<file path="config.mk">
export PLATFORM = asap7
export DESIGN_NAME = audio_adc_deserializer
export DESIGN_NICKNAME = d
export VERILOG_FILES = /design/src/rtl/audio_adc_deserializer.sv
export SDC_FILE = /design/constraint.sdc
export NUM_CORES = 1
export LEC_CHECK = 0
export BUFFER_PORTS_ARGS = -buffer_cell BUFx2_ASAP7_75t_R
export CAP_MARGIN = 20
export CORE_MARGIN = 2
export CORE_UTILIZATION = 35
export CORNER = BC
export DETAILED_ROUTE_END_ITERATION = 16
export PLACE_DENSITY = 0.57
export SETUP_SLACK_MARGIN = 15.0
export SLEW_MARGIN = 5
export SYNTH_ARGS = -nofsm -noshare
export SYNTH_HDL_FRONTEND = slang
export SYNTH_SLANG_ARGS = --single-unit
</file>
<file path="constraint.sdc">
# times in ps, capacitances in fF
create_clock -name clk -period 260 [get_ports clk]
set_clock_uncertainty 15 [all_clocks]
set_input_delay 39 -clock clk [delete_from_list [all_inputs] [get_ports clk]]
set_output_delay 39 -clock clk [all_outputs]
set_load 10 [all_outputs]
</file>
<file path="src/rtl/audio_adc_deserializer.sv">
// Serial audio ADC receiver: oversamples BCLK/LRCK/DAT in the clk domain and
// rebuilds signed left/right words with one-cycle valid strobes per channel.
module audio_adc_deserializer #(
    parameter int AUDIO_DATA_WIDTH = 24,
    parameter bit I2S_MODE         = 1'b1
) (
    input  logic                        clk,
    input  logic                        reset_n,
    input  logic                        adc_bclk,
    input  logic                        adc_lrck,
    input  logic                        adc_dat,
    input  logic                        clear_error,
    output logic [AUDIO_DATA_WIDTH-1:0] left_data,
    output logic [AUDIO_DATA_WIDTH-1:0] right_data,
    output logic                        left_valid,
    output logic                        right_valid,
    output logic                        frame_error
);

    localparam int W  = AUDIO_DATA_WIDTH;
    localparam int CW = $clog2(W + 1);
    localparam logic [CW-1:0] LP_W_CNT = CW'(W);

    typedef enum logic [1:0] {WAIT_SYNC, SKIP, SHIFT, HOLD} state_t;

    state_t        r_state, w_state_nxt;
    logic          r_bclk_s1, r_bclk_s2, r_bclk_d;
    logic          r_lrck_s1, r_lrck_s2, r_dat_s1, r_dat_s2;
    logic          r_lrck_prev, r_lrck_seen, r_chan;
    logic [W-1:0]  r_shreg;
    logic [CW-1:0] r_cnt, w_cnt_nxt;
    logic          w_bclk_rise, w_lrck_edge, w_lrck_chan, w_chan_nxt;
    logic          w_shift, w_done, w_err_set;
    logic [W-1:0]  w_word;

    always_ff @(posedge clk or negedge reset_n) begin
        if (!reset_n) begin
            r_bclk_s1 <= 1'b0; r_bclk_s2 <= 1'b0; r_bclk_d <= 1'b0;
            r_lrck_s1 <= 1'b0; r_lrck_s2 <= 1'b0;
            r_dat_s1  <= 1'b0; r_dat_s2  <= 1'b0;
        end else begin
            r_bclk_s1 <= adc_bclk;  r_bclk_s2 <= r_bclk_s1; r_bclk_d <= r_bclk_s2;
            r_lrck_s1 <= adc_lrck;  r_lrck_s2 <= r_lrck_s1;
            r_dat_s1  <= adc_dat;   r_dat_s2  <= r_dat_s1;
        end
    end

    assign w_bclk_rise = r_bclk_s2 & ~r_bclk_d;
    // The first LRCK sample after reset only primes the history, so a
    // mid-slot release can never be mistaken for a word boundary.
    assign w_lrck_edge = r_lrck_seen & (r_lrck_s2 != r_lrck_prev);
    assign w_lrck_chan = I2S_MODE ? ~r_lrck_s2 : r_lrck_s2;
    assign w_chan_nxt  = w_lrck_edge ? w_lrck_chan : r_chan;
    assign w_word      = {r_shreg[W-2:0], r_dat_s2};

    always_ff @(posedge clk or negedge reset_n) begin
        if (!reset_n) r_state <= WAIT_SYNC;
        else          r_state <= w_state_nxt;
    end

    always_comb begin
        w_state_nxt = r_state;
        w_cnt_nxt   = r_cnt;
        w_shift     = 1'b0;
        w_done      = 1'b0;
        w_err_set   = 1'b0;
        if (w_bclk_rise) begin
            if (w_lrck_edge) begin
                if (r_state == SKIP || r_state == SHIFT) w_err_set = 1'b1;
                if (I2S_MODE) begin
                    w_state_nxt = SKIP;
                    w_cnt_nxt   = '0;
                end else begin
                    w_state_nxt = SHIFT;
                    w_shift     = 1'b1;
                    w_cnt_nxt   = CW'(1);
                end
            end else if (r_state == SKIP || r_state == SHIFT) begin
                // The bit after the I2S delay slot is already the MSB.
                w_state_nxt = SHIFT;
                w_shift     = 1'b1;
                w_cnt_nxt   = (r_state == SKIP) ? CW'(1) : r_cnt + CW'(1);
            end
            if (w_shift && w_cnt_nxt == LP_W_CNT) begin
                w_done      = 1'b1;
                w_state_nxt = HOLD;
            end
        end
    end

    always_ff @(posedge clk or negedge reset_n) begin
        if (!reset_n) begin
            r_lrck_prev <= 1'b0;
            r_lrck_seen <= 1'b0;
            r_chan      <= 1'b0;
            r_cnt       <= '0;
            r_shreg     <= '0;
            left_data   <= '0;
            right_data  <= '0;
            left_valid  <= 1'b0;
            right_valid <= 1'b0;
            frame_error <= 1'b0;
        end else begin
            left_valid  <= 1'b0;
            right_valid <= 1'b0;
            r_cnt       <= w_cnt_nxt;
            r_chan      <= w_chan_nxt;
            if (w_bclk_rise) begin
                r_lrck_prev <= r_lrck_s2;
                r_lrck_seen <= 1'b1;
            end
            if (w_shift) r_shreg <= w_word;
            if (w_done) begin
                if (w_chan_nxt) begin
                    left_data  <= w_word;
                    left_valid <= 1'b1;
                end else begin
                    right_data  <= w_word;
                    right_valid <= 1'b1;
                end
            end
            if (w_err_set)        frame_error <= 1'b1;
            else if (clear_error) frame_error <= 1'b0;
        end
    end

endmodule
</file>
# After elaboration in Yosys (flattened, before gate mapping)
# Index checks and enable logic that the tools add are counted.
# classes
reduce_logical,7
eq_ne,4
mux,22
n_addsub,1
bitwise_logic,5
# op_table
operator,count
$mux W5,4
$mux W1,15
$mux W2,3
$reduce_and A2 Y1,3
$add A5 B1 Y5 const B,1
$eq A5 B5 Y1 const B,1
$not A1 Y1,3
$reduce_bool A3 Y1,1
$and A1 B1 Y1,2
$eq A2 B1 Y1 const B,1
$eq A2 B2 Y1 const B,1
$reduce_bool A2 Y1,1
$logic_and A1 B1 Y1,1
$logic_or A1 B1 Y1,1
$ne A1 B1 Y1,1
# word_totals
register_bits,91
word_cells,57
in_bits,6

# Longest topological paths before layout
# Gate-level depths: netlist of run 1.
# depth
ltp_word,10
mapped_depth,7
depth_no_buf,5

# Least setup slack after synthesis of run 1
# OpenSTA, ideal clock, no wires.
# synth_path
path_type,register -> register
start,register r_cnt[2]
end,register left_data[14]
required_time_ps,230.2
t_arrival_ps,180.7
setup_time_ps,14.8
path_buffers,2
path_stages_with_launch,7
period_less_slack_ps,210.4
setup_slack_ps,49.6
cell_sequence,DFFASRHQNx1 > NOR2x2 > AND4x1 > AND5x2 > BUFx6f > BUFx12f > OA21x2
# synth_between
elab_chain_len,10
# synth_rtl
element,line,text
"start, declared",31,"logic [CW-1:0] r_cnt, w_cnt_nxt;"
"start signal, assigned",106,r_cnt <= w_cnt_nxt;
$add A5 B1 Y5,82,w_cnt_nxt = (r_state == SKIP) ? CW'(1) : r_cnt + CW'(1);
$mux W5,82,
$mux W5 *,78,end else if (r_state == SKIP || r_state == SHIFT) begin
$mux W5 *,68,if (w_lrck_edge) begin
$mux W5 *,67,if (w_bclk_rise) begin
$eq A5 B5 Y1 *,84,if (w_shift && w_cnt_nxt == LP_W_CNT) begin
$logic_and A1 B1 Y1 *,84,
$mux W1 *,84,
$mux W1 *,67,
$reduce_and A2 Y1 (no source line) *,n/a,
"end signal, assigned",115,left_data <= w_word;
"end, declared",13,"output logic [AUDIO_DATA_WIDTH-1:0] left_data,"
# Mark *: on every way between the ends. The rest lies on a longest branch, timed or not. The select of a mux whose other input is x is not followed.
# A chain may end at the register's enable or synchronous reset.

# Worst setup path after layout of run 1
# layout_path
start,register r_lrck_prev
end,register left_data[6]
# layout_between
elab_chain_len,9
# layout_rtl
element,line,text
"start, declared",29,"logic r_lrck_prev, r_lrck_seen, r_chan;"
"start signal, assigned",109,r_lrck_prev <= r_lrck_s2;
$ne A1 B1 Y1 *,51,assign w_lrck_edge = r_lrck_seen & (r_lrck_s2 != r_lrck_prev);
$and A1 B1 Y1 *,51,
$mux W5,68,
$mux W5,67,
$eq A5 B5 Y1,84,
$logic_and A1 B1 Y1,84,
$mux W1,84,
$mux W1,67,
$reduce_and A2 Y1 (no source line) *,n/a,
# Marks and branches as above.

==> parameters.txt, run 1 <==
Parameter                              Value

Timing
  Period Utilization, post-route ... 90.4%
  Highest clock rate ... 4250 MHz
  Post-route setup TNS ... 0 ps
  Setup violations, final ... 0
  Minimum clock period after layout ... 235 ps
  Count of endpoints failing hold in the final timing report ... 0
  Worst rel slew slack ... 53.9%
  Setup repair after global routing missed its margin ... false
  Actual slew at the worst max-slew pin ... 148 ps
  Final Slew Violations ... 0

Route
  M2 wire length ... 433 um
  DRC errors left ... 0
  Drt first-iter violations ... 79
  Routed wl M4 ... 81 um
  Routed wire length per instance ... 1.67 um
  Total wire length after detailed routing ... 1050 um
  M3 WL post-DR ... 502 um
  Post-detailed-route via-to-cell ratio ... 5.84
  First-pass iteration count of the detailed router ... 3
  Total via count in the routed design ... 3664
  Number of nets with antenna violations after detailed routing ... 0

Clock tree
  Worst-case clock buffer depth ... 2
  CTS root buffer ... BUFx4
  TritonCTS sink count ... 91
  Skew-Pair Late Insertion Delay ... 48 ps
  TritonCTS clock tree ... built
  H-tree Lvls ... 3
  Post-CTS clock slew at the launch and capture registers of the worst setup and hold paths ... 20 ps
  Number of buffers created by CTS ... 9

Floorplan
  Core area ... 164 um2
  Height of the die ... 17.0 um
  Horizontal die dimension ... 17.0 um
  Number of placed I/O pins ... 57
  Core Rows ... 47
  Floorplan die area ... 288 um2
  Initial core utilization ... 36.0%

Final layout
  Filler cell count ... 871
  Area growth, synth to finish ... 21.5%
  Final non-filler cell total ... 627
  Combined flip-flop and latch cell area ... 34.5 um2
  Share of post-route cells with drive strength above 1 ... 30.8%
  Antenna diodes ... 0
  Final Net Count ... 534
  Area of combinational cells with multiple inputs ... 19.5 um2
  Highest-count cells in the layout ignoring fill and taps ... DFFASRHQNx1 (91), TIEHIx1 (91), BUFx2 (69)

Synthesis
  Synthesis warning total ... 1
  Fraction of registers with async set/reset ... 100%
  Post-synthesis instance area ... 58.9 um2
  Seq/Total Area, Yosys ... 58.6%
  Number of distinct library cells after synthesis ... 29
  Ys flop type ... DFFASRHQNx1
  Synthesized instance count ... 368
  Syn_area_per_cell ... 0.160 um2
  Total of flip-flops plus latches after synthesis ... 91

Worst setup path
  WS Path Type ... reg -> reg
  Endpoint of the lowest-slack register-to-register path ... left_data[6]
  Worst Reg-to-Reg Cells ... 6
  Crit path capture type ... flip-flop
  Highest net fanout along the worst path ... 18
  Category of the worst setup path launch point ... flip-flop
  Critical R2R Launch ... r_lrck_prev
  Required arrival time at the worst endpoint ... 281 ps
  Register-to-register setup slack ... 25 ps
  Data arrival at the endpoint of the critical path ... 256 ps

Place
  Quantity of I/O buffers inserted on ports ... 56
  Half-perimeter wire length of the detailed placement result ... 723 um
  Post-Place Cells ... 598
  Final weighted congestion in routability-driven placement ... 0.544

Power and ir drop
  Maximum VDD drop ... 3.69 mV
  Total leakage power ... 35.6 nW
  Power Dens Cells ... 16400 mW/mm2

Global routing
  Total congestion overflow ... 0
  First-pass GRT wire length ... 1730 um
  Number of global-route vias before repair ... 3423
  Global routing usage summed across all routing layers ... 4.62%
  Pin count of the biggest net entering global routing ... 92

Job
  Max-cap violation count ... 0

Hold path
  Class of the worst hold path ... in -> async

Outcome
  Result of the run ... finished, final reports clean
[metrics by stage]
stage | hold WS (ps) | total power (W) | worst slack [ps] | area (um2) | util [%]
after floorplan | 7.10 | 0.000795 | 49.6 | 62.8 | -
after global placement | 16.0 | 0.000830 | 30.3 | 68.6 | 41.9
after detailed placement | 16.1 | 0.000832 | 27.7 | 68.6 | 41.9
after CTS | 5.56 | 0.00118 | 24.1 | 71.4 | 43.6
after global routing | 1.66 | 0.00122 | 17.7 | 71.6 | 43.7
final | 2.93 | 0.00118 | 25.0 | 71.6 | 43.7
[cell type report]
type | instances | share of cell area [%]
clock buffer | 14 | 2.44
clock inverter | 2 | 0.265
inverter | 64 | 3.93
multi-input combinational | 193 | 27.2
sequential | 91 | 48.2
tap | 94 | 3.83
tie | 91 | 5.56
timing repair buffer | 78 | 8.56
[state kept, by name (all words and copies together) (netlist names)]
register and flops:
r_lrck_s2 1, r_state 2, r_dat_s2 1, right_valid 1
r_bclk_s1 1, r_lrck_s1 1, r_shreg 23, r_lrck_prev 1
left_data 24, right_data 24, r_bclk_s2 1, r_lrck_seen 1
left_valid 1, r_cnt 5, r_dat_s1 1, frame_error 1
r_chan 1, r_bclk_d 1
[synth_stat cells (2+ instances only)]
master | instances | area, um2
AOI21x1 | 24 | 2.80
AND3x1 | 28 | 2.45
BUFx3 | 5 | 0.437
AND5x2 | 2 | 0.583
OA21x2 | 58 | 5.92
NAND2x1 | 55 | 4.81
BUFx12f | 2 | 0.525
DFFASRHQNx1 | 91 | 34.5
BUFx6f | 3 | 0.437
AO21x1 | 6 | 0.525
OR3x1 | 2 | 0.175
NOR2x1 | 2 | 0.175
INVx1 | 63 | 2.76
AND2x2 | 2 | 0.175
AND4x1 | 2 | 0.204
BUFx2 | 9 | 0.656
OAI22x1 | 2 | 0.292
[kinds of logic after synthesis]
group | after synthesis | share of synthesized area [%]
simple gates | 96 | 15.2
compound gates | 95 | 17.4
flops | 91 | 58.6
buf+inv | 83 | 8.27
xor+xnor | 2 | 0.545
other cells | 1 | 0.0743
[repair_timing]
item	4_1_cts	5_1_grt
hold buffers	12	0
setup buffers	0	1
endpoints found under the setup margin	0	1
hold endpoints to repair	8	0
resized for setup	0	0
[critical path: stages, from the launching register on]
cell	delay, ps
DFFASRHQNx1	49
XNOR2x2	30
OR2x2	30
AND5x2	36
BUFx6f	22
NAND2x1	13
OA21x2	17
[worst max-delay path by stage]
| stage | start | endpoint | slack [ps] |
|---|---|---|---|
| 2_1_floorplan | r_cnt[2] | left_data[14] | 50 |
| 3_3_place_gp | r_state[1] | left_data[9] | 30 |
| 3_5_place_dp | r_state[1] | left_data[6] | 28 |
| 4_1_cts | r_state[1] | left_data[6] | 24 |
| 5_1_grt | r_lrck_prev | left_data[5] | 18 |
| 6_report | r_lrck_prev | left_data[6] | 25 |
[where the power goes]
| group | leakage, nW | internal (W) | total (W) | switching [W] |
|---|---|---|---|---|
| combinational | 24.1 | 0.0000985 | 0.000225 | 0.000127 |
| clock | 1.56 | 0.000171 | 0.000349 | 0.000178 |
| sequential | 9.91 | 0.000484 | 0.000602 | 0.000118 |
| total | 35.6 | 0.000754 | 0.00118 | 0.000423 |
[metal layers]
metal,share of wire [%],global-route usage (%)
M7,0,0
M6,0,0
M5,2.8,1.50
M4,7.7,1.58
M3,48,8.77
M2,41,10.8
Note: power is estimated with default switching activity, not from simulation.
==> run 2, diff against run 1 <==
CORE_UTILIZATION = 58   (was 35)
PLACE_DENSITY = 0.83   (was 0.57)
==> parameters.txt, run 2 (synthesis gave the netlist of run 1 again) <==
Parameter                              Value

Route
  Routed wire length per instance ... 1.67 um (about the same)
  Post-detailed-route via-to-cell ratio ... 6.27 (+7.3%)
  Total via count in the routed design ... 3806 (+3.9%)
  Drt first-iter violations ... 112 (+42%)
  Number of nets with antenna violations after detailed routing ... 0 (unchanged)
  First-pass iteration count of the detailed router ... 4 (+1)
  Total wire length after detailed routing ... 1010 um (-3.2%)
  DRC errors left ... 0 (unchanged)

Clock tree
  Number of gates resized after CTS ... 0 (unchanged)
  Skew-Pair Late Insertion Delay ... 50 ps (+2 ps)
  Worst-case clock buffer depth ... 2 (unchanged)
  TritonCTS sink count ... 91 (unchanged)
  CTS root buffer ... BUFx2
  TritonCTS clock tree ... built
  H-tree Lvls ... 3 (unchanged)
  Post-CTS clock slew at the launch and capture registers of the worst setup and hold paths ... 36 ps (+16 ps)
  Number of buffers created by CTS ... 9 (unchanged)

Global routing
  Pin count of the biggest net entering global routing ... 92 (unchanged)
  Total congestion overflow ... 0 (unchanged)
  First-pass GRT wire length ... 1640 um (-5.3%)
  Global routing usage summed across all routing layers ... 6.27% (+1.6 points)
  Number of global-route vias before repair ... 3401 (-0.64%)

Hold path
  Class of the worst hold path ... in -> async

Final layout
  Final core occ ... 73.1% (+29 points)
  Final non-filler cell total ... 607 (-3.2%)
  Area of combinational cells with multiple inputs ... 19.5 um2 (unchanged)
  Area growth, synth to finish ... 20.5%
  Largest registers ranked by flip-flop count ... left_data: 24 flops, right_data: 24 flops, r_shreg: 23 flops
  Share of post-route cells with drive strength above 1 ... 31.0% (+0.26 points)
  Combined flip-flop and latch cell area ... 34.5 um2 (unchanged)
  Filler cell count ... 490 (-44%)
  Antenna diodes ... 0 (unchanged)
  Final Net Count ... 536 (+0.37%)
  Highest-count cells in the layout ignoring fill and taps ... DFFASRHQNx1 (91), TIEHIx1 (91), BUFx2 (79)

Outcome
  Result of the run ... finished, final reports clean

Worst setup path
  Worst Reg-to-Reg Cells ... 6 (unchanged)
  Cells traversed along the worst timing path ... XNOR2x2, OR2x2, AND5x2, BUFx6f, NAND2x1, OA21x2
  Worst path slowest cell ... DFFASRHQNx1
  CP Buf/Inv Count ... 1 (unchanged)
  Highest net fanout along the worst path ... 13 (-5)
  Endpoint of the lowest-slack register-to-register path ... right_data[11]
  Worst path top cell family by delay ... simple AND/OR/NAND/NOR gates
  Cell depth of the worst setup path ... 6 (unchanged)
  Register-to-register setup slack ... 23 ps (about the same)
  Category of the worst setup path launch point ... flip-flop
  Data arrival at the endpoint of the critical path ... 257 ps (about the same)
  Critical R2R Launch ... r_lrck_s2
  Timing endpoint of the critical path ... right_data[11]
  Launching element of the worst setup path ... r_lrck_s2
  Crit path capture type ... flip-flop
  Required arrival time at the worst endpoint ... 281 ps (about the same)
  Maximum single-stage delay on the critical path ... 52 ps (+3 ps)
  WS Path Type ... reg -> reg

Timing
  Period Utilization, post-route ... 91.0% (+0.57 points)
  Post-route setup TNS ... 0 ps (unchanged)
  Actual slew at the worst max-slew pin ... 181 ps (+33.7 ps)
  Minimum clock period after layout ... 237 ps (+1.49 ps)
  Count of endpoints failing hold in the final timing report ... 0 (unchanged)
  Setup repair after global routing missed its margin ... false
  Highest clock rate ... 4230 MHz (-0.63%)
  Setup violations, final ... 0 (unchanged)
  Final Slew Violations ... 0 (unchanged)
  Worst rel slew slack ... 43.3% (-11 points)

Floorplan
  Core area ... 97.1 um2 (-41%)
  Number of placed I/O pins ... 57 (unchanged)
  Core Rows ... 36 (-23%)
  Floorplan die area ... 198 um2 (-31%)
  Height of the die ... 14.1 um (-17%)
  Horizontal die dimension ... 14.1 um (-17%)
  Initial core utilization ... 60.6% (+25 points)

Power and ir drop
  Power Dens Cells ... 15800 mW/mm2 (-4.0%)
  Total leakage power ... 35.5 nW (-0.29%)
  Maximum VDD drop ... 5.74 mV (+56%)
  PnR Total Power ... 0.00112 W (-4.8%)

Place
  Final weighted congestion in routability-driven placement ... 0.538 (-1.0%)
  Post-Place Cells ... 577 (-3.5%)
  Half-perimeter wire length of the detailed placement result ... 706 um (-2.3%)
  Quantity of I/O buffers inserted on ports ... 56 (unchanged)

Job
  Max-cap violation count ... 0 (unchanged)
==> run 2: what timing repair did <==
action,4_1_cts,5_1_grt
hold endpoints to repair,53,3
hold buffers,12,1
setup buffers,0,1
endpoints found under the setup margin,0,1
==> run 2: power by group <==
group          internal (W)  switching (W)
combinational     0.0000994       0.000126
clock             0.0000955       0.000194
sequential         0.000484       0.000120
==> run 2: worst reg2reg max path, stage delays in order, from the launching register on <==
cell and delay, ps:
DFFASRHQNx1 52, XNOR2x2 29, OR2x2 29, AND5x2 42, BUFx6f 27, NAND2x1 10
OA21x2 17
==> run 2: routing by layer <==
layer | part of all wire, % | vias to the layer above | GRT usage [%] | wire, um
M1 | - | 1404 | - | -
M2 | 34 | 2121 | 14.0 | 346
M3 | 52 | 241 | 12.9 | 529
M4 | 11 | 40 | 2.06 | 111
M5 | 2.5 | 0 | 1.66 | 25
M6 | 0 | 0 | 0 | 0
M7 | 0 | - | 0 | 0
==> run 2: final cells by class <==
cell class                 count  area share, %
sequential                    91           48.6
multi-input combinational    193           27.5
tie                           91           5.61
timing repair buffer          80           9.02
clock buffer                  11           1.36
inverter                      64           3.97
clock inverter                 5           1.01
tap                           72           2.96
==> run 2: worst min path at each step <==
| stage | start | end | slack (ps) | depth (start not counted) |
|---|---|---|---|---|
| after CTS | adc_bclk | r_bclk_s1 | 3 | 4 |
| after global routing | adc_bclk | r_bclk_s1 | 0.9 | 4 |
| final | reset_n | left_data[4] | 1 | 4 |
| after detailed placement | r_dat_s1 | r_dat_s2 | 16 | 1 |
| after global placement | r_dat_s1 | r_dat_s2 | 16 | 1 |
| after floorplan | reset_n | frame_error | 7 | 0 |
==> run 2: through the flow <==
step | setup slack [ps] | area (um2) | hold WS (ps)
after floorplan | 49.6 | 62.8 | 7.10
after global placement | 32.1 | 68.2 | 15.9
after detailed placement | 28.6 | 68.2 | 16.1
after CTS | 22.7 | 70.7 | 3.30
after global routing | 17.3 | 70.9 | 0.915
final | 23.5 | 70.9 | 1.29
==> run 3, diff against run 2 <==
CORE_ASPECT_RATIO = 0.75   (was not set)
==> parameters.txt, run 3 (synthesis gave the netlist of run 1 again) <==
Parameter                              Value

Timing
  Worst rel slew slack ... 72.6% (+29 points)
  Actual slew at the worst max-slew pin ... 87.6 ps (-93.7 ps)
  Setup repair after global routing missed its margin ... false
  Final setup margin ... 22.2 ps (-1.24 ps)
  Minimum clock period after layout ... 238 ps (+1.24 ps)
  Final Slew Violations ... 0 (unchanged)
  Period Utilization, post-route ... 91.5% (+0.48 points)
  Setup violations, final ... 0 (unchanged)
  Post-route setup TNS ... 0 ps (unchanged)
  Count of endpoints failing hold in the final timing report ... 0 (unchanged)
  Highest clock rate ... 4210 MHz (-0.52%)

Clock tree
  TritonCTS clock tree ... built
  Skew-Pair Late Insertion Delay ... 49 ps (-2 ps)
  Number of gates resized after CTS ... 0 (unchanged)
  CTS root buffer ... BUFx4
  Number of buffers created by CTS ... 9 (unchanged)
  TritonCTS sink count ... 91 (unchanged)
  H-tree Lvls ... 3 (unchanged)
  Worst-case clock buffer depth ... 2 (unchanged)
  Post-CTS clock slew at the launch and capture registers of the worst setup and hold paths ... 18 ps (-18 ps)

Global routing
  First-pass GRT wire length ... 1740 um (+5.8%)
  Number of global-route vias before repair ... 3424 (+0.68%)
  GR Util M3 ... 12.4% (-0.55 points)
  Global routing usage summed across all routing layers ... 6.70% (+0.43 points)
  Pin count of the biggest net entering global routing ... 52 (-43%)
  M4 Use GR ... 3.19% (+1.1 points)
  GRT M2 Usage ... 15.8% (+1.8 points)
  Total congestion overflow ... 0 (unchanged)
  Busiest layer in global routing ... M2

Power and ir drop
  Total leakage power ... 35.2 nW (-0.74%)
  Power Dens Cells ... 16300 mW/mm2 (+3.2%)
  Maximum VDD drop ... 4.63 mV (-19%)

Final layout
  Share of post-route cells with drive strength above 1 ... 30.8% (-0.26 points)
  Design area ... 70.3 um2 (-0.90%)
  Area growth, synth to finish ... 19.4%
  Antenna diodes ... 0 (unchanged)
  Largest registers ranked by flip-flop count ... left_data: 24 flops, right_data: 24 flops, r_shreg: 23 flops
  Final Net Count ... 536 (unchanged)
  Highest-count cells in the layout ignoring fill and taps ... DFFASRHQNx1 (91), TIEHIx1 (91), BUFx2 (71)
  Filler cell count ... 509 (+3.9%)

Worst setup path
  Maximum single-stage delay on the critical path ... 66 ps (+14 ps)
  Crit path capture type ... flip-flop
  Worst path top cell family by delay ... simple AND/OR/NAND/NOR gates
  Required arrival time at the worst endpoint ... 279 ps (about the same)
  Data arrival at the endpoint of the critical path ... 257 ps (about the same)
  Endpoint of the lowest-slack register-to-register path ... right_data[3]
  Critical R2R Launch ... r_state[1]
  Launching element of the worst setup path ... r_state[1]
  CP Buf/Inv Count ... 1 (unchanged)
  Worst Reg-to-Reg Cells ... 5 (-1)
  Worst path slowest cell ... DFFASRHQNx1
  Register-to-register setup slack ... 22 ps (about the same)
  Highest net fanout along the worst path ... 25 (+12)
  WS Path Type ... reg -> reg
  Category of the worst setup path launch point ... flip-flop
  Cells traversed along the worst timing path ... NOR2x2, AND4x1, AND5x2, BUFx3, OA21x2

Floorplan
  Height of the die ... 12.7 um (-9.6%)
  Initial core utilization ... 60.9% (+0.24 points)
  Core Rows ... 31 (-14%)
  Core area ... 96.7 um2 (-0.39%)
  Number of placed I/O pins ... 57 (unchanged)
  Floorplan die area ... 199 um2 (+0.42%)
  Horizontal die dimension ... 15.6 um (+11%)

Route
  Total wire length after detailed routing ... 1080 um (+6.7%)
  Number of nets with antenna violations after detailed routing ... 0 (unchanged)
  Total via count in the routed design ... 3819 (+0.34%)
  First-pass iteration count of the detailed router ... 4 (unchanged)
  DRC errors left ... 0 (unchanged)
  Routed wire length per instance ... 1.82 um (+8.9%)
  Post-detailed-route via-to-cell ratio ... 6.42 (+2.4%)
  Drt first-iter violations ... 96 (-14%)

Outcome
  Result of the run ... finished, final reports clean

Hold path
  Class of the worst hold path ... in -> async

Place
  Half-perimeter wire length of the detailed placement result ... 767 um (+8.6%)
  Quantity of I/O buffers inserted on ports ... 56 (unchanged)
  Worst setup slack before clock tree synthesis ... 29.6 ps (+1.07 ps)
  Final weighted congestion in routability-driven placement ... 0.562 (+4.4%)
  Placement Cell Area ... 67.7 um2 (-0.64%)

Job
  Max-cap violation count ... 0 (unchanged)
run 3: cell types whose count changed in the layout (fill, tap and decap cells not counted):
cell,before,now
BUFx12,1,2
BUFx2,79,71
BUFx3,4,9
BUFx4,0,9
BUFx6f,7,2
CKINVDCx5p33,1,0
INVx5,3,0
run 3: worst max path at each step:
stage	endpoint	slack (ps)	cells past startpoint
after floorplan	left_data[14]	50	6
after global placement	right_data[10]	30	5
after detailed placement	right_data[16]	30	5
after CTS	right_data[9]	25	5
after global routing	right_data[9]	18	5
final	right_data[3]	22	5
run 3: power by group:
| group | internal, W | leakage, nW | switching, W |
|---|---|---|---|
| Combinational | 0.0000947 | 24.0 | 0.000121 |
| Sequential | 0.000485 | 9.91 | 0.000131 |
| Clock | 0.000147 | 1.29 | 0.000167 |
| Total | 0.000726 | 35.2 | 0.000419 |
run 3: routing by layer:
metal  part of all wire, %  vias up  wire length (um)
M1                       -     1402                 -
M3                      47      258               508
M5                     2.2        0                24
M4                      13       34               142
M7                       0        -                 0
M2                      38     2125               406
M6                       0        0                 0
run 3: area by class of cell:
type	count	area [um2]	share of cell area (%)
Sequential cell	91	34.5	49.1
Multi-Input combinational cell	193	19.5	27.7
Timing Repair Buffer	80	6.11	8.69
Tie cell	91	3.98	5.66
Inverter	64	2.81	4.00
Tap cell	62	1.81	2.57
Clock buffer	13	1.53	2.18
Clock inverter	1	0.0875	0.124
run 3: worst min-delay path, delay by kind of cell:
family | cells | cell delay, ps
buffers and inverters | 3 | 50
run 3: per-stage QoR:
stage | cells | power (W) | hold WS (ps) | utilization, %
6_report | 595 | 0.00114 | 4.23 | 72.7
5_1_grt | 595 | 0.00118 | 5.96 | 72.7
4_1_cts | 595 | 0.00115 | 6.93 | 72.7
3_5_place_dp | 568 | 0.000836 | 17.4 | 70.0
3_3_place_gp | 568 | 0.000828 | 16.7 | 70.0
2_1_floorplan | 458 | 0.000795 | 7.10 | -
run 3: repair_timing:
| item | CTS | global route |
|---|---|---|
| hold buffers | 13 | 0 |
| hold endpoints to repair | 21 | 0 |
| setup buffers | 0 | 0 |
